<file path="src/rtl/wb_arb_pkg.sv">
// Shared widths, constants and the FIFO entry type for the writeback-port arbiter.
package wb_arb_pkg;

  localparam int unsigned REG_ADR_W = 5;
  localparam int unsigned XLEN      = 32;
  localparam logic [REG_ADR_W-1:0] REG_X0 = 5'd0;

  typedef struct packed {
    logic [REG_ADR_W-1:0] rd_adr;
    logic [XLEN-1:0]      data;
  } wb_entry_t;

endpackage

</file>
<file path="src/rtl/wb_port_arbiter_if.sv">
// Bus bundle between the WB stage / long-latency unit and the register-file write port.
interface wb_port_arbiter_if
  import wb_arb_pkg::*;
#(
  parameter int unsigned DATA_W = XLEN
);
  logic                 pipe_wb_ctrl_RegWrite;
  logic [REG_ADR_W-1:0] pipe_rd_adr;
  logic [DATA_W-1:0]    pipe_reg_file_wr_data;
  logic                 lu_valid_i;
  logic [REG_ADR_W-1:0] lu_rd_adr_i;
  logic [DATA_W-1:0]    lu_data_i;
  logic                 lu_ready_o;
  logic                 rf_wr_en_o;
  logic [REG_ADR_W-1:0] rf_wr_adr_o;
  logic [DATA_W-1:0]    rf_wr_data_o;
  logic                 stall_o;
  logic [31:0]          pending_mask_o;

  // Driven by the pipeline / long-latency unit side.
  modport master (
    output pipe_wb_ctrl_RegWrite, pipe_rd_adr, pipe_reg_file_wr_data,
    output lu_valid_i, lu_rd_adr_i, lu_data_i,
    input  lu_ready_o, rf_wr_en_o, rf_wr_adr_o, rf_wr_data_o, stall_o, pending_mask_o
  );

  // Used by the arbiter itself.
  modport slave (
    input  pipe_wb_ctrl_RegWrite, pipe_rd_adr, pipe_reg_file_wr_data,
    input  lu_valid_i, lu_rd_adr_i, lu_data_i,
    output lu_ready_o, rf_wr_en_o, rf_wr_adr_o, rf_wr_data_o, stall_o, pending_mask_o
  );

endinterface

</file>
<file path="src/rtl/wb_arb_fifo.sv">
// Small FIFO of buffered long-latency results; also reports which registers are still pending.
module wb_arb_fifo
  import wb_arb_pkg::*;
#(
  parameter int unsigned DEPTH = 2
) (
  input  logic        clk,
  input  logic        rst,
  input  logic        push_i,
  input  logic        pop_i,
  input  wb_entry_t   entry_i,
  output logic        full_o,
  output logic        empty_o,
  output wb_entry_t   head_o,
  output logic [31:0] pending_mask_o
);
  localparam int unsigned PtrW = $clog2(DEPTH);
  localparam int unsigned CntW = $clog2(DEPTH + 1);

  wb_entry_t       mem_q [DEPTH];
  logic [PtrW-1:0] rd_ptr_q, wr_ptr_q;
  logic [CntW-1:0] count_q;
  logic [PtrW-1:0] offset;

  always_ff @(posedge clk) begin
    if (rst) begin
      rd_ptr_q <= '0;
      wr_ptr_q <= '0;
      count_q  <= '0;
    end else begin
      if (push_i) wr_ptr_q <= wr_ptr_q + 1'b1;
      if (pop_i)  rd_ptr_q <= rd_ptr_q + 1'b1;
      if (push_i && !pop_i)      count_q <= count_q + 1'b1;
      else if (pop_i && !push_i) count_q <= count_q - 1'b1;
    end
  end

  always_ff @(posedge clk) begin
    if (push_i) mem_q[wr_ptr_q] <= entry_i;
  end

  assign full_o  = (count_q == CntW'(DEPTH));
  assign empty_o = (count_q == '0);
  assign head_o  = mem_q[rd_ptr_q];

  // An entry is live when its distance from the read pointer is below the count.
  always_comb begin
    pending_mask_o = '0;
    offset         = '0;
    for (int unsigned i = 0; i < DEPTH; i++) begin
      offset = PtrW'(i) - rd_ptr_q;
      if (CntW'(offset) < count_q) pending_mask_o[mem_q[i].rd_adr] = 1'b1;
    end
    pending_mask_o[0] = 1'b0;
  end

endmodule

</file>
<file path="src/rtl/wb_port_arbiter.sv">
// Shares the register-file write port between the WB stage and buffered long-latency results.
// Optional same-cycle bypass of an idle write slot: define WB_PORT_ARBITER_BYPASS_EN.
module wb_port_arbiter
  import wb_arb_pkg::*;
#(
  parameter int unsigned DEPTH    = 2,
  parameter int unsigned MAX_WAIT = 4,
  parameter int unsigned DATA_W   = 32
) (
  input logic              clk,
  input logic              rst,
  wb_port_arbiter_if.slave bus
);
  localparam int unsigned WaitW = $clog2(MAX_WAIT + 1);

  logic             pipe_req, fifo_req, full, empty, push, pop, bypass;
  logic             stall_q, stall_d;
  logic [WaitW-1:0] wait_q, wait_d;
  wb_entry_t        head, lu_entry;

  assign pipe_req       = bus.pipe_wb_ctrl_RegWrite && (bus.pipe_rd_adr != REG_X0);
  assign fifo_req       = !empty;
  assign bus.lu_ready_o = !full && !rst;
  assign bus.stall_o    = stall_q;
  assign lu_entry       = '{rd_adr: bus.lu_rd_adr_i, data: XLEN'(bus.lu_data_i)};

`ifdef WB_PORT_ARBITER_BYPASS_EN
  assign bypass = empty && !pipe_req && !stall_q && !rst && bus.lu_valid_i &&
                  (bus.lu_rd_adr_i != REG_X0);
`else
  assign bypass = 1'b0;
`endif

  // x0 results complete the handshake but are dropped.
  assign push = bus.lu_valid_i && bus.lu_ready_o && (bus.lu_rd_adr_i != REG_X0) && !bypass;

  wb_arb_fifo #(
    .DEPTH (DEPTH)
  ) u_fifo (
    .clk            (clk),
    .rst            (rst),
    .push_i         (push),
    .pop_i          (pop),
    .entry_i        (lu_entry),
    .full_o         (full),
    .empty_o        (empty),
    .head_o         (head),
    .pending_mask_o (bus.pending_mask_o)
  );

  // While stalled the MEM/WB register is frozen, so the pipe request is safely ignored.
  always_comb begin
    pop              = 1'b0;
    bus.rf_wr_en_o   = 1'b0;
    bus.rf_wr_adr_o  = '0;
    bus.rf_wr_data_o = '0;
    if (!rst) begin
      if ((stall_q || !pipe_req) && fifo_req) begin
        pop              = 1'b1;
        bus.rf_wr_en_o   = 1'b1;
        bus.rf_wr_adr_o  = head.rd_adr;
        bus.rf_wr_data_o = DATA_W'(head.data);
      end else if (pipe_req && !stall_q) begin
        bus.rf_wr_en_o   = 1'b1;
        bus.rf_wr_adr_o  = bus.pipe_rd_adr;
        bus.rf_wr_data_o = bus.pipe_reg_file_wr_data;
      end else if (bypass) begin
        bus.rf_wr_en_o   = 1'b1;
        bus.rf_wr_adr_o  = bus.lu_rd_adr_i;
        bus.rf_wr_data_o = bus.lu_data_i;
      end
    end
  end

  always_comb begin
    wait_d = wait_q;
    if (pop || empty) begin
      wait_d = '0;
    end else if (wait_q != WaitW'(MAX_WAIT)) begin
      wait_d = wait_q + 1'b1;
    end
    stall_d = fifo_req && !pop && (wait_q == WaitW'(MAX_WAIT - 1));
  end

  always_ff @(posedge clk) begin
    if (rst) begin
      wait_q  <= '0;
      stall_q <= 1'b0;
    end else begin
      wait_q  <= wait_d;
      stall_q <= stall_d;
    end
  end

endmodule

</file>
<file path="src/flat_wrapper.sv">
// flat-port wrapper written by rule: the top's interface ports become plain ports
module wb_port_arbiter_flat import wb_arb_pkg::*;
#(
  parameter int unsigned DEPTH    = 2,
  parameter int unsigned MAX_WAIT = 4,
  parameter int unsigned DATA_W   = 32
)
  (clk, rst, bus_pipe_wb_ctrl_RegWrite, bus_pipe_rd_adr, bus_pipe_reg_file_wr_data, bus_lu_valid_i, bus_lu_rd_adr_i, bus_lu_data_i, bus_lu_ready_o, bus_rf_wr_en_o, bus_rf_wr_adr_o, bus_rf_wr_data_o, bus_stall_o, bus_pending_mask_o);
  wb_port_arbiter_if #(.DATA_W(DATA_W)) bus_i ();
  input logic clk;
  input logic rst;
  input wire logic [$bits(bus_i.pipe_wb_ctrl_RegWrite)-1:0] bus_pipe_wb_ctrl_RegWrite;
  input wire logic [$bits(bus_i.pipe_rd_adr)-1:0] bus_pipe_rd_adr;
  input wire logic [$bits(bus_i.pipe_reg_file_wr_data)-1:0] bus_pipe_reg_file_wr_data;
  input wire logic [$bits(bus_i.lu_valid_i)-1:0] bus_lu_valid_i;
  input wire logic [$bits(bus_i.lu_rd_adr_i)-1:0] bus_lu_rd_adr_i;
  input wire logic [$bits(bus_i.lu_data_i)-1:0] bus_lu_data_i;
  output wire logic [$bits(bus_i.lu_ready_o)-1:0] bus_lu_ready_o;
  output wire logic [$bits(bus_i.rf_wr_en_o)-1:0] bus_rf_wr_en_o;
  output wire logic [$bits(bus_i.rf_wr_adr_o)-1:0] bus_rf_wr_adr_o;
  output wire logic [$bits(bus_i.rf_wr_data_o)-1:0] bus_rf_wr_data_o;
  output wire logic [$bits(bus_i.stall_o)-1:0] bus_stall_o;
  output wire logic [$bits(bus_i.pending_mask_o)-1:0] bus_pending_mask_o;
  assign bus_i.pipe_wb_ctrl_RegWrite = bus_pipe_wb_ctrl_RegWrite;
  assign bus_i.pipe_rd_adr = bus_pipe_rd_adr;
  assign bus_i.pipe_reg_file_wr_data = bus_pipe_reg_file_wr_data;
  assign bus_i.lu_valid_i = bus_lu_valid_i;
  assign bus_i.lu_rd_adr_i = bus_lu_rd_adr_i;
  assign bus_i.lu_data_i = bus_lu_data_i;
  assign bus_lu_ready_o = bus_i.lu_ready_o;
  assign bus_rf_wr_en_o = bus_i.rf_wr_en_o;
  assign bus_rf_wr_adr_o = bus_i.rf_wr_adr_o;
  assign bus_rf_wr_data_o = bus_i.rf_wr_data_o;
  assign bus_stall_o = bus_i.stall_o;
  assign bus_pending_mask_o = bus_i.pending_mask_o;
  wb_port_arbiter #(.DEPTH(DEPTH), .MAX_WAIT(MAX_WAIT), .DATA_W(DATA_W)) u_core (.clk(clk), .rst(rst), .bus(bus_i));
endmodule
</file>
<file path="config.mk">
export PLATFORM = ihp-sg13g2
export DESIGN_NAME = wb_port_arbiter_flat
export DESIGN_NICKNAME = d
export VERILOG_FILES = /design/src/rtl/wb_arb_pkg.sv /design/src/rtl/wb_port_arbiter_if.sv /design/src/rtl/wb_arb_fifo.sv /design/src/rtl/wb_port_arbiter.sv /design/src/flat_wrapper.sv
export SDC_FILE = /design/constraint.sdc
export NUM_CORES = 1
export LEC_CHECK = 0
export BUFFER_PORTS_ARGS = -buffer_cell sg13g2_buf_2
export CAP_MARGIN = 20
export CORE_UTILIZATION = 54
export DETAILED_ROUTE_END_ITERATION = 16
export PLACE_DENSITY = 0.82
export REMOVE_ABC_BUFFERS = 1
export SLEW_MARGIN = 10
export SYNTH_ARGS = -nofsm -noshare
export SYNTH_HDL_FRONTEND = slang
export SYNTH_SLANG_ARGS = --single-unit
</file>
<file path="constraint.sdc">
create_clock -name clk -period 1.2 [get_ports clk]
set_input_delay 0.24 -clock clk [delete_from_list [all_inputs] [get_ports clk]]
set_output_delay 0.24 -clock clk [all_outputs]
set_load 0.01 [all_outputs]
</file>
-- Yosys cells after proc, flatten, opt, wreduce, memory -nomap -nowiden
Memories as Yosys holds them, arrays and structs flattened. A register that Yosys moved wholly into a read port is not among the register bits.
Index checks and enable logic that the tools add are counted.
- flip-flop bits (word level): 8
- latch bits: 0
- memory bits (writable): 74
- ROM bits: 0
- logic and storage cells: 72
- memories: 1
- add/subtract/negate cells: 7
- multipliers: 0
- divide/modulo/power cells: 0
- order comparisons: 6
- equality and inequality tests: 3
- shift-type cells: 0
- multiplexer cells: 23
- bitwise logic cells: 1
- reductions and logical operators: 26
- memory list (name ; depth ; bits a word ; rd ports ; clocked after Yosys merged registers in ; wr ports ; line ; RTL):
    u_core.u_fifo.mem_q ; 2 ; 37 ; 3 ; 1 ; 1 ; wb_arb_fifo.sv:20 ; wb_entry_t mem_q [DEPTH];
- operator list (cell ; count):
    32-bit 2-to-1 mux ; 5
    32-bit bitwise OR ; 1
    5-bit 2-to-1 mux ; 3
    1-bit logical AND ; 12
    5-bit by 6-bit less-than comparator with 1-bit output, second input constant ; 2
    1-bit 2-to-1 mux ; 11
    1-bit demux with 5-bit select ; 2
    5-bit by 1-bit >= comparator with 1-bit output, second input constant ; 2
    5-bit nonzero test ; 2
    1-bit zero test ; 7
    1-bit by 2-bit less-than comparator with 1-bit output ; 2
    2-bit 2-to-1 mux ; 2
    3-bit by 1-bit adder with 3-bit output, second input constant ; 1
    3-bit by 2-bit == test with 1-bit output, second input constant ; 1
    3-bit != test, second input constant ; 1
    1-bit adder, second input constant ; 2
    2-bit by 1-bit adder with 2-bit output, second input constant ; 1
    2-bit == test, second input constant ; 1
    2-bit zero test ; 1
    1-bit logical OR ; 2
    2-bit nonzero test ; 1
    2-bit OR reduction ; 1
    1-bit subtractor, first input constant ; 2
    2-bit by 1-bit subtractor with 2-bit output, second input constant ; 1

-- Longest topological paths before layout
Gate-level depths: netlist of the first run.
- depth after elaboration: 10
- gate-level depth with buffers: 7
- mapped depth without buffers: 4

-- Cells and area by module
From an unflattened synthesis of the first run, not the netlist that was laid out.
- cells, all modules: 485
- area total of the unflattened synthesis: 9471.1 um^2
- by module, submodules not included (module ; instances ; cells an instance ; area each (um^2) ; sequential area each (um^2)):
    wb_arb_fifo ; 1 ; 330 ; 7511.6 ; 3870.1
    wb_port_arbiter ; 1 ; 155 ; 1959.6 ; 196.0

-- Least setup slack after synthesis of the first run
OpenSTA, ideal clock, no wires.
- path type: input-to-output
- from: input port bus_pipe_rd_adr[0]
- to: output port bus_rf_wr_adr_o[1]
- arrival time: 0.979 ns
- data required time: 0.960 ns
- slack: -0.019 ns
- stages: 6
- buffers on the path: 2
- cell sequence: nor4_2 -> a21oi_2 -> or3_1 -> buf_8 -> buf_8 -> o21ai_1
- word-level cells in the longest chain between the ends: 7
- elaborated cells on any way between the ends: 9
- classes of those cells: mux: 3; reduce/logical: 6
- RTL lines (item ; line ; RTL):
    from (decl) ; flat_wrapper.sv:13 ; input wire logic [$bits(bus_i.pipe_rd_adr)-1:0] bus_pipe_rd_adr;
    5-bit nonzero test * ; wb_port_arbiter.sv:21 ; assign pipe_req = bus.pipe_wb_ctrl_RegWrite && (bus.pipe_rd_adr != REG_X0);
    1-bit logical AND * ; wb_port_arbiter.sv:21 ;
    1-bit zero test ; wb_port_arbiter.sv:58 ; if ((stall_q || !pipe_req) && fifo_req) begin
    1-bit logical OR ; wb_port_arbiter.sv:58 ;
    1-bit logical AND ; wb_port_arbiter.sv:58 ;
    5-bit 2-to-1 mux * ; wb_port_arbiter.sv:58 ;
    5-bit 2-to-1 mux * ; wb_port_arbiter.sv:57 ; if (!rst) begin
    to (decl) ; flat_wrapper.sv:20 ; output wire logic [$bits(bus_i.rf_wr_adr_o)-1:0] bus_rf_wr_adr_o;
Every way passes the cells marked *; elsewhere a longest branch is shown, timed or not.

-- Final worst setup path of the first run
- from: register u_core.u_fifo.count_q[0]
- to: output port bus_rf_wr_data_o[5]
- word-level cells in the longest chain between the ends: 5
- RTL lines (item ; line ; RTL):
    from (decl) ; wb_arb_fifo.sv:22 ; logic [CntW-1:0] count_q;
    from (signal assigned) ; wb_arb_fifo.sv:33 ; if (push_i && !pop_i) count_q <= count_q + 1'b1;
    from (signal assigned) ; wb_arb_fifo.sv:34 ; else if (pop_i && !push_i) count_q <= count_q - 1'b1;
    2-bit zero test ; wb_arb_fifo.sv:43 ; assign empty_o = (count_q == '0);
    1-bit zero test ; wb_port_arbiter.sv:22 ; assign fifo_req = !empty;
    1-bit logical AND ; wb_port_arbiter.sv:58 ;
    32-bit 2-to-1 mux ; wb_port_arbiter.sv:58 ;
    32-bit 2-to-1 mux ; wb_port_arbiter.sv:57 ;
    to (decl) ; flat_wrapper.sv:21 ; output wire logic [$bits(bus_i.rf_wr_data_o)-1:0] bus_rf_wr_data_o;
Every way passes these cells.

==> results of run 1 <==
-- critical path, cell delays in order (launching register included) --
cell	delay (ps)
dfrbpq_2	210
buf_8	80
nor2_2	30
or3_1	190
buf_8	120
buf_16	80
o21ai_1	90
buf_2	110
-- per-stage QoR --
step / std cells / TNS [ps] / utilization
after CTS: 818 / -18130 / 0.765
after detailed placement: 766 / -10590 / 0.701
final: 829 / -17110 / 0.784
after global routing: 829 / -26160 / 0.784
after global placement: 765 / -5980 / 0.701
after floorplan: 534 / -84680 / -
-- power breakdown --
part           internal (W)  switching (W)  total, W
clock               0.00104       0.000742   0.00178
combinational      0.000891       0.000732   0.00162
sequential          0.00456       0.000286   0.00484
-- final timing paths --
path / endpoint / cells after the start / startpoint
min: u_core.u_fifo.mem_q[0][9] / 2 / bus_lu_data_i[9]
max: bus_rf_wr_data_o[5] / 7 / u_core.u_fifo.count_q[0]
min reg2reg: u_core.wait_q[0] / 1 / u_core.wait_q[0]
max reg2reg: u_core.u_fifo.mem_q[0][2] / 8 / u_core.u_fifo.count_q[0]
-- cells in the final DEF, fill, tap and decap left out, types with 2 or more instances in the layout --
cell / n
a21o_1: 4
a21oi_1: 42
a21oi_2: 3
buf_1: 57
buf_16: 5
buf_2: 161
buf_4: 15
buf_8: 44
dfrbpq_1: 78
dfrbpq_2: 5
inv_1: 20
inv_2: 2
mux2_1: 76
nand2_1: 15
nand2_2: 15
nand2b_1: 6
nand3_1: 7
nand3b_1: 36
nand4_1: 8
nor2_1: 4
nor2_2: 2
nor2b_1: 41
nor3_1: 2
nor3_2: 10
nor4_2: 4
o21ai_1: 73
or3_1: 3
tiehi: 83
-- kinds of logic after synthesis --
group | count (synthesis)
simple gates | 157
compound gates | 123
flops | 83
mux | 76
buf+inv | 51
xor+xnor | 2
other cells | 2
-- state kept, by name (all words and copies together) (netlist names), named ones only --
name and flops:
u_core.bus.stall_o 1, u_core.u_fifo.count_q 2, u_core.u_fifo.mem_q 74, u_core.u_fifo.rd_ptr_q 1, u_core.u_fifo.wr_ptr_q 1, u_core.wait_q 3
-- area by class of cell --
type / count / area share
Clock inverter: 13 / 0.00569
Inverter: 9 / 0.00423
Sequential cell: 83 / 0.328
Clock buffer: 17 / 0.0315
Tie cell: 84 / 0.0490
Timing Repair Buffer: 265 / 0.238
Multi-Input combinational cell: 358 / 0.343
-- routing by layer --
metal	vias up	track usage	share of wire
Metal2	2046	0.290	0.57
Metal5	-	0	0
Metal1	2384	-	-
Metal4	0	0.00260	0.041
Metal3	130	0.146	0.39
-- what timing repair did --
action	4_1_cts	5_1_grt
endpoints found under the hold margin	0	0
gates resized for setup	51	27
setup buffers	25	12
endpoints found under the setup margin	81	138
pin swaps	54	25
==> metrics.cfg, run 1 <==
[timing]
fmax_mhz = 673
max_slew_margin = 0.902
rsz0062_at_grt = true
tightest_slew_ps = 246
drv_slew = 0
holdWs_ps = 102
fanout_violations = 1
setup_viol = 91
period_share = 1.24
hold_violations = 0
setup_slack_ps = -287
period_minus_slack_ps = 1490
skew_ps = 2.91

[logic_synthesis]
ys_seq_area_frac = 0.461
ys_top_cells_by_area = dfrbpq_1 (46%), mux2_1 (16%), o21ai_1 (7.5%), nand3b_1 (5.2%), a21oi_1 (4.4%)
synth_top_area_cell = dfrbpq_1
synth-simple-area-share = 0.181
synth_xor_area_frac = 0.00329
synth_compound_area_frac = 0.130
yosysTopAreaCellShare = 0.461
avgSynthCellArea_um2 = 17.8
synth-seq-cells = 83
yosysUniqueCellTypes = 33
yosysWarnings = 1
syn_area_mm2 = 0.00881
ys.flop_type = dfrbpq_1
synth_comb_area_leader = simple AND/OR/NAND/NOR gates
synth_common_cells = dfrbpq_1 (83), mux2_1 (76), o21ai_1 (73)
synthMuxAreaShare = 0.157
synth.most_common_cell = dfrbpq_1
synthCells = 494

[finish]
n_antenna_cell = 0
fillers = 651
drive_gt1_frac = 0.324
ff_latch_area_mm2 = 0.00408
nets = 896
final_area_mm2 = 0.0124
multiInputGateArea_mm2 = 0.00427
syn_to_final_growth_pct = 41.1

[die]
die_w_um = 163
floorplan.initialDensity = 0.555
rows = 33
fp.dieH_um = 163
taps = 0
io_pins = 150
core_mm2 = 0.0159
die_area_mm2 = 0.0265

[power_and_ir_drop]
power.leakage_nw = 322
ir_worst_vdd_mv = 11.0
p_total_w = 0.00825
powerDensity_mw_per_mm2 = 663

[run]
maxCapViolCount = 0

[clock_network]
clkSinkCount = 83
tritoncts.num_buffers = 17
cts_hold_buffers = 0
cts_buffer_depth = 2
cts_tree = done
cts_max_level = 4
insertion_delay_ps = 330
cts.clk_slew.worst_paths_ps = 40
cts_root_buf = buf_4

[grt]
grtUsageTotal = 0.105
grt_pass1_wl_um = 31600
grt_pass1_vias = 4629
grt_overflow = 0
grt_max_degree = 17
antenna_found_initial = 0

[placement]
pre_cts_slack_ps = -251
dp_hpwl_um = 16200
gp_congestion = 0.537
place_area_mm2 = 0.0111
port_buffers = 148

[setup_path]
endpoint_kind = output port
reg2reg_slack_ps = -30
cp.arrival_ps = 1250
cp_max_fo = 8
crit_type = flop to output port
critPathRequiredTime_ps = 960
startpoint_type = flop

[routing]
wl_metal3_um = 8150
postRouteAntennaNets = 0
wl_metal2_um = 11800
dr_wl_metal4_um = 857
dr.pass1.iters = 4
drc_errors = 0
wl_um = 20800
vias = 4560
first_iter_violations = 273
wl_per_cell_um = 25.1
viasPerCell = 5.50

[status]
failed_checks = fanout limit, setup timing
status = finished, violations left

[min_path]
hold_class = input port to flop

No activity file was read; power rests on OpenSTA's default activity.
==> run 2: changes to the inputs <==
ABC_AREA = 1   (was default)
==> run 2 against run 1 <==
The flow still finishes with violations (fanout limit, setup timing). Utilization rose by 5.6 points. Global-route usage rose by 0.43 points. Final area rose by 7.2%. Sequential power rose by 22%. Die area fell by 0.21%. Combinational power rose to 2.5 times the previous value. Routed wire length rose by 20%. Sequential share of layout area fell by 2.2 points. Sequential cell count did not move. Clock skew rose by 5.6 ps. Register-to-register slack got worse by 120 ps. Critical path type unchanged. Critical endpoint is now bus_rf_wr_data_o[17]. Largest power group unchanged. Highest routed layer is now Metal5.
==> metrics.cfg, run 2 <==
[timing]
max_slew_margin = 0.892  ; was 0.902
tightest_slew_ps = 271  ; was 246 ps
drv_slew = 0  ; unchanged
fmax_mhz = 646  ; was 673 MHz
hold_violations = 0  ; unchanged
rsz0062_at_grt = true  ; unchanged
setup_viol = 142  ; was 91
fanout_violations = 1  ; unchanged
setup_slack_ps = -348  ; was -287 ps
period_share = 1.29  ; was 1.24
period_minus_slack_ps = 1550  ; was 1490 ps
skew_ps = 8.47  ; was 2.91 ps

[die]
rows = 33  ; unchanged
die_area_mm2 = 0.0264  ; was 0.0265 mm^2
fp.dieH_um = 163  ; about the same
io_pins = 150  ; unchanged
core_mm2 = 0.0159  ; unchanged
die_w_um = 163  ; about the same
taps = 0  ; unchanged
floorplan.initialDensity = 0.554  ; was 0.555

[power_and_ir_drop]
p_int_w = 0.00836  ; was 0.00649 W
p_switching_w = 0.00344  ; was 0.00176 W
pwr-share-seq = 0.499  ; was 0.587
powerDensity_mw_per_mm2 = 886  ; was 663 mW/mm^2
clock_power_share = 0.153  ; was 0.216
ir_worst_vdd_mv = 20.2  ; was 11.0 mV
p_total_w = 0.0118  ; was 0.00825 W
combinationalPowerShare = 0.347  ; was 0.197
switching_share = 0.292  ; was 0.213
power.leakage_nw = 301  ; was 322 nW

[routing]
first_iter_violations = 382  ; was 273
postRouteAntennaNets = 0  ; unchanged
viasPerCell = 5.92  ; was 5.50
wl_per_cell_um = 26.2  ; was 25.1 um
drc_errors = 0  ; unchanged
wl_um = 25000  ; was 20800 um
vias = 5662  ; was 4560
dr.pass1.iters = 5  ; was 4

[logic_synthesis]
yosysWarnings = 1  ; unchanged
synth_common_cells = o21ai_1 (112), nand2_1 (88), dfrbpq_1 (83)  ; was dfrbpq_1 (83), mux2_1 (76), o21ai_1 (73)
ys_seq_area_frac = 0.463  ; was 0.461
ys.flop_type = dfrbpq_1  ; unchanged
yosysTopAreaCellShare = 0.463  ; was 0.461
syn_area_mm2 = 0.00879  ; was 0.00881 mm^2
synthCells = 618  ; was 494
avgSynthCellArea_um2 = 14.2  ; was 17.8 um^2
synth-seq-cells = 83  ; unchanged
synth_top_area_cell = dfrbpq_1  ; unchanged
yosysUniqueCellTypes = 24  ; was 33
synth.most_common_cell = o21ai_1  ; was dfrbpq_1
ys_top_cells_by_area = dfrbpq_1 (46%), o21ai_1 (12%), nand2_1 (7.3%), a21o_1 (4.6%), nor3_1 (4.4%)  ; was dfrbpq_1 (46%), mux2_1 (16%), o21ai_1 (7.5%), nand3b_1 (5.2%), a21oi_1 (4.4%)

[placement]
dp_hpwl_um = 16100  ; was 16200 um
port_buffers = 148  ; unchanged
dpl.cell_count = 885  ; was 766
gp_congestion = 0.553  ; was 0.537

[finish]
final_cell_mix = buf_2 (167), o21ai_1 (112), tiehi (83), dfrbpq_1 (79), inv_1 (64)  ; was buf_2 (161), tiehi (83), dfrbpq_1 (78), mux2_1 (76), o21ai_1 (73)
syn_to_final_growth_pct = 51.6  ; was 41.1%
regMostFlops = u_core.u_fifo.mem_q  ; unchanged
largest_reg_flops = 74  ; unchanged
drive_gt1_frac = 0.376  ; was 0.324
fin_util = 0.840  ; was 0.784
layout.cells.non_filler = 956  ; was 829
fillers = 517  ; was 651
mostFrequentLayoutCell = buf_2  ; unchanged
nets = 1023  ; was 896
n_antenna_cell = 0  ; unchanged
largest_registers = u_core.u_fifo.mem_q: 74 flops, u_core.wait_q: 3 flops, u_core.u_fifo.count_q: 2 flops  ; unchanged

[clock_network]
cts.clk_slew.worst_paths_ps = 40  ; about the same
cts_max_level = 4  ; unchanged
tritoncts.num_buffers = 17  ; unchanged
cts_tree = done  ; unchanged
insertion_delay_ps = 340  ; was 330 ps
clkSinkCount = 83  ; unchanged
cts_root_buf = buf_4  ; unchanged
cts_hold_buffers = 0  ; unchanged
cts_buffer_depth = 2  ; unchanged

[setup_path]
endpoint_kind = output port  ; unchanged
slowest_delay_ps = 180  ; was 210 ps
crit_type = flop to output port  ; unchanged
critical_path.slowest_cell = dfrbpq_1  ; was dfrbpq_2
cp_max_fo = 6  ; was 8
reg2reg_slack_ps = -150  ; was -30 ps
critPathRequiredTime_ps = 960  ; about the same
path_cells = nor2b_2 -> nand2_2 -> buf_1 -> nor2_2 -> buf_8 -> buf_16 -> a21o_1 -> buf_2  ; was buf_8 -> nor2_2 -> or3_1 -> buf_8 -> buf_16 -> o21ai_1 -> buf_2
timing.rr.start = u_core.u_fifo.count_q[0]  ; unchanged
startpoint_type = flop  ; unchanged
r2r-end = u_core.u_fifo.mem_q[0][10]  ; was u_core.u_fifo.mem_q[0][2]
cp.arrival_ps = 1310  ; was 1250 ps
rr_worst_depth = 12  ; was 8

[grt]
grt_pass1_wl_um = 33200  ; was 31600 um
grt_pass1_vias = 5082  ; was 4629
grt_max_degree = 17  ; unchanged
grtUsageTotal = 0.110  ; was 0.105
antenna_found_initial = 0  ; unchanged
grt_overflow = 0  ; unchanged

[status]
status = finished, violations left  ; unchanged
failed_checks = fanout limit, setup timing  ; unchanged

[min_path]
min_from = bus_lu_data_i[22]  ; was bus_lu_data_i[9]
min_to = u_core.u_fifo.mem_q[1][22]  ; was u_core.u_fifo.mem_q[0][9]
hold_class = input port to flop  ; unchanged
min_path_cells = 3  ; was 2

[run]
maxCapViolCount = 0  ; unchanged

[run 2: cell types whose count changed after synthesis, moves of 11 or more]
cell / before / now
o21ai_1: 73 / 112
nand2_1: 30 / 88
nor2_1: 4 / 49
a21o_1: 4 / 32
nand2b_1: 6 / 34
buf_4: 1 / 12
nor2b_1: 41 / 1
inv_1: 9 / 55
nand3b_1: 36 / 0
mux2_1: 76 / 0
nor3_1: 7 / 43
[run 2: routing by layer]
layer | routed length (um) | vias up | part of all wire | track usage
Metal1 | - | 2685 | - | -
Metal4 | 2060 | 2 | 0.082 | 0.00278
Metal2 | 13300 | 2652 | 0.53 | 0.297
Metal3 | 9630 | 323 | 0.38 | 0.156
Metal5 | 1 | - | 0.000040 | 0
[run 2: worst max path at each step]
stage	from	to	cells past startpoint	slack [ps]
CTS	u_core.u_fifo.count_q[0]	bus_pending_mask_o[10]	6	-320
finish	u_core.bus.stall_o	bus_rf_wr_data_o[17]	8	-350
floorplan	u_core.u_fifo.count_q[1]	u_core.u_fifo.mem_q[1][32]	7	-310
global placement	bus_pipe_wb_ctrl_RegWrite	bus_rf_wr_data_o[20]	9	-120
global route	u_core.u_fifo.count_q[0]	bus_rf_wr_data_o[17]	9	-440
detailed placement	bus_pipe_rd_adr[1]	bus_rf_wr_data_o[20]	10	-180
[run 2: worst max-delay path, delay by kind of cell (launching register included)]
kind            cells  cell delay, ps
compound gates      1             120
buf+inv             4             420
simple gates        3             260
flops               1             180
[run 2: repair_timing]
item / 4_1_cts / 5_1_grt
pin swaps: 41 / 33
setup buffers: 21 / 22
cloned: 0 / 0
endpoints found under the setup margin: 74 / 87
gates resized for setup: 83 / 118
[run 2: cell families after synthesis]
group | Yosys count | synth area share
xor gates and xnor gates | 2 | 0.00330
other | 2 | 0.00165
DFF | 83 | 0.463
AOI/OAI and AO/OA | 185 | 0.205
buffers and inverters | 100 | 0.0956
and+or+nand+nor | 246 | 0.232
[run 2: power groups by stage]
stage / combinational (W) / clock, W / sequential [W]
4_1_cts: 0.00333 / 0.00180 / 0.00582
3_3_place_gp: 0.00269 / 0 / 0.00578
3_5_place_dp: 0.00281 / 0 / 0.00584
6_report: 0.00410 / 0.00181 / 0.00589
2_1_floorplan: 0.00169 / 0 / 0.00576
5_1_grt: 0.00441 / 0.00194 / 0.00597
[run 2: through the flow]
stage	setup WS, ps	TNS [ps]	area (um^2)	hold slack, ps
2_1_floorplan	-313	-28700	8850	250
3_3_place_gp	-123	-3600	11100	260
3_5_place_dp	-177	-4870	11100	281
4_1_cts	-319	-18080	12400	71.9
5_1_grt	-442	-34680	13300	52.8
6_report	-348	-24160	13300	85.7
[run 2: layout make-up]
class,instances,area (um^2),share of cell area
clock buffer,17,392,0.0294
clock inverter,13,70.8,0.00531
inverter,56,314,0.0236
multi-input combinational,433,4330,0.325
sequential,83,4070,0.306
tie,84,610,0.0458
timing repair buffer,270,3540,0.266
==> run 3: changes to the inputs <==
ABC_AREA = default   (was 1)
BUFFER_PORTS_ARGS = -buffer_cell sg13g2_buf_4   (was -buffer_cell sg13g2_buf_2)
==> run 3 against run 2 <==
The run still ends with fanout limit, setup timing unresolved. Clock power is essentially flat. Non-clock buffer count shrank 5. First-iteration DRC count shrank 6.0%. Final area grew 2.0%. Fmax shrank 0.16%. Final cell count shrank 13%. Routed wire length shrank 9.3%. Sequential power shrank 17%. Sequential share of layout area shrank 0.59 points. Critical endpoint is now bus_rf_wr_data_o[15]. Largest cell class unchanged. Largest power group unchanged.
==> metrics.cfg, run 3 (same netlist as run 1, synthesis figures left out) <==
[status]
status = finished, violations left  ; unchanged
failed_checks = fanout limit, setup timing  ; unchanged

[routing]
drc_errors = 0  ; unchanged
first_iter_violations = 359  ; was 382
wl_per_cell_um = 27.4  ; was 26.2 um
dr.pass1.iters = 4  ; was 5
postRouteAntennaNets = 0  ; unchanged
wl_um = 22700  ; was 25000 um
viasPerCell = 5.71  ; was 5.92
vias = 4733  ; was 5662

[die]
fp.dieH_um = 163  ; about the same
io_pins = 150  ; unchanged
core_mm2 = 0.0159  ; unchanged
rows = 33  ; unchanged
floorplan.initialDensity = 0.555  ; was 0.554
taps = 0  ; unchanged
die_w_um = 163  ; about the same
die_area_mm2 = 0.0265  ; was 0.0264 mm^2

[clock_network]
insertion_delay_ps = 340  ; about the same
tritoncts.num_buffers = 17  ; unchanged
cts_buffer_depth = 2  ; unchanged
clkSinkCount = 83  ; unchanged
cts.clk_slew.worst_paths_ps = 40  ; about the same
cts_root_buf = buf_4  ; unchanged
cts_max_level = 4  ; unchanged
cts_tree = done  ; unchanged

[grt]
antenna_found_initial = 0  ; unchanged
grt_max_degree = 17  ; unchanged
grt_pass1_vias = 4854  ; was 5082
grt_pass1_wl_um = 33400  ; was 33200 um
use_metal2 = 0.300  ; was 0.297
grtUsageTotal = 0.112  ; was 0.110
grt_overflow = 0  ; unchanged
gr-max-usage-layer = Metal2  ; unchanged
metal4_usage = 0.00833  ; was 0.00278
grt_use_metal3 = 0.158  ; was 0.156

[finish]
final_cell_mix = buf_4 (154), tiehi (83), dfrbpq_1 (78), mux2_1 (76), o21ai_1 (73)  ; was buf_2 (167), o21ai_1 (112), tiehi (83), dfrbpq_1 (79), inv_1 (64)
fin_util = 0.856  ; was 0.840
largest_reg_flops = 74  ; unchanged
layout.cells.non_filler = 829  ; was 956
syn_to_final_growth_pct = 54.2  ; was 51.6%
largest_registers = u_core.u_fifo.mem_q: 74 flops, u_core.wait_q: 3 flops, u_core.u_fifo.count_q: 2 flops  ; unchanged
nets = 896  ; was 1023
regMostFlops = u_core.u_fifo.mem_q  ; unchanged
n_antenna_cell = 0  ; unchanged
drive_gt1_frac = 0.334  ; was 0.376
mostFrequentLayoutCell = buf_4  ; was buf_2

[timing]
fmax_mhz = 645  ; was 646 MHz
setup_slack_ps = -351  ; was -348 ps
max_slew_margin = 0.914  ; was 0.892
period_minus_slack_ps = 1550  ; about the same
rsz0062_at_grt = true  ; unchanged
tightest_slew_ps = 216  ; was 271 ps
fin_setup_tns_ps = -23710  ; was -24160 ps
holdWs_ps = 92.8  ; was 85.7 ps
fanout_violations = 1  ; unchanged
period_share = 1.29  ; about the same
hold_violations = 0  ; unchanged
setup_viol = 137  ; was 142
skew_ps = 4.38  ; was 8.47 ps
drv_slew = 0  ; unchanged

[setup_path]
cpMostUsedCell = buf_4
timing.rr.start = u_core.u_fifo.count_q[1]  ; was u_core.u_fifo.count_q[0]
cp.arrival_ps = 1310  ; about the same
startpoint_type = flop  ; unchanged
path_cells = nand2b_2 -> a21oi_2 -> or3_1 -> buf_4 -> buf_4 -> o21ai_1 -> buf_4  ; was nor2b_2 -> nand2_2 -> buf_1 -> nor2_2 -> buf_8 -> buf_16 -> a21o_1 -> buf_2
critPathRequiredTime_ps = 960  ; about the same
cp_max_fo = 8  ; was 6
crit_buf_inv = 3  ; was 4
path_delay_family = buffers and inverters  ; unchanged
startpoint = u_core.bus.stall_o  ; unchanged
critical_path.slowest_cell = dfrbpq_1  ; unchanged
slowest_delay_ps = 180  ; about the same
endpoint_kind = output port  ; unchanged
crit_type = flop to output port  ; unchanged

[power_and_ir_drop]
power.leakage_nw = 297  ; was 301 nW
p_total_w = 0.00849  ; was 0.0118 W
powerDensity_mw_per_mm2 = 625  ; was 886 mW/mm^2
ir_worst_vdd_mv = 13.0  ; was 20.2 mV

[run]
maxCapViolCount = 0  ; unchanged

[placement]
dp_hpwl_um = 16700  ; was 16100 um
port_buffers = 148  ; unchanged
gp_congestion = 0.533  ; was 0.553
dpl.cell_count = 762  ; was 885

[min_path]
hold_class = input port to flop  ; unchanged
min_from = rst  ; was bus_lu_data_i[22]

[run 3: stage by stage]
| step | worst slack (ps) | area (um^2) |
|---|---|---|
| after global placement | -203 | 12000 |
| final | -351 | 13600 |
| after global routing | -463 | 13600 |
| after floorplan | -891 | 8870 |
| after detailed placement | -263 | 12000 |
| after CTS | -340 | 13200 |
[run 3: cell type report]
class	count	area, um^2
Sequential cell	83	4080
Clock inverter	13	70.8
Timing Repair Buffer	265	4130
Clock buffer	17	392
Inverter	9	50.8
Tie cell	84	610
Fill cell	510	2280
Multi-Input combinational cell	358	4260
[run 3: path summary, 6_finish.rpt]
path / endpoint / slack [ps] / cells past startpoint
worst min register to register: u_core.wait_q[0] / 290 / 1
worst max register to register: u_core.u_fifo.mem_q[1][13] / -80 / 10
worst min-delay path: u_core.u_fifo.wr_ptr_q / 90 / 2
worst max-delay path: bus_rf_wr_data_o[15] / -350 / 7
[run 3: timing repair]
| action | in CTS | in global routing |
|---|---|---|
| setup buffers | 29 | 13 |
| hold buffers | 0 | 0 |
| cloned | 0 | 0 |
| pin swaps | 73 | 25 |
| gates resized for setup | 66 | 41 |
| setup endpoints to repair | 125 | 106 |
[run 3: report_power, final]
part           internal, W  switching, W  total, W
Combinational      0.00106      0.000768   0.00183
Sequential         0.00456      0.000304   0.00486
Clock              0.00104      0.000765   0.00180
[run 3: routing by layer]
| metal | share of wire | vias up | routed length [um] |
|---|---|---|---|
| Metal2 | 0.56 | 2174 | 12700 |
| Metal3 | 0.40 | 169 | 9030 |
| Metal1 | - | 2384 | - |
| Metal4 | 0.042 | 6 | 963 |
| Metal5 | 0.00062 | - | 14 |
[run 3: worst register-to-register path, stage delays in order (launching register included)]
cell,delay (ps)
dfrbpq_2,220
buf_2,100
buf_8,70
nor2b_2,130
nor2_2,50
buf_2,80
nand3_1,50
buf_4,120
buf_8,100
buf_8,90
mux2_1,160
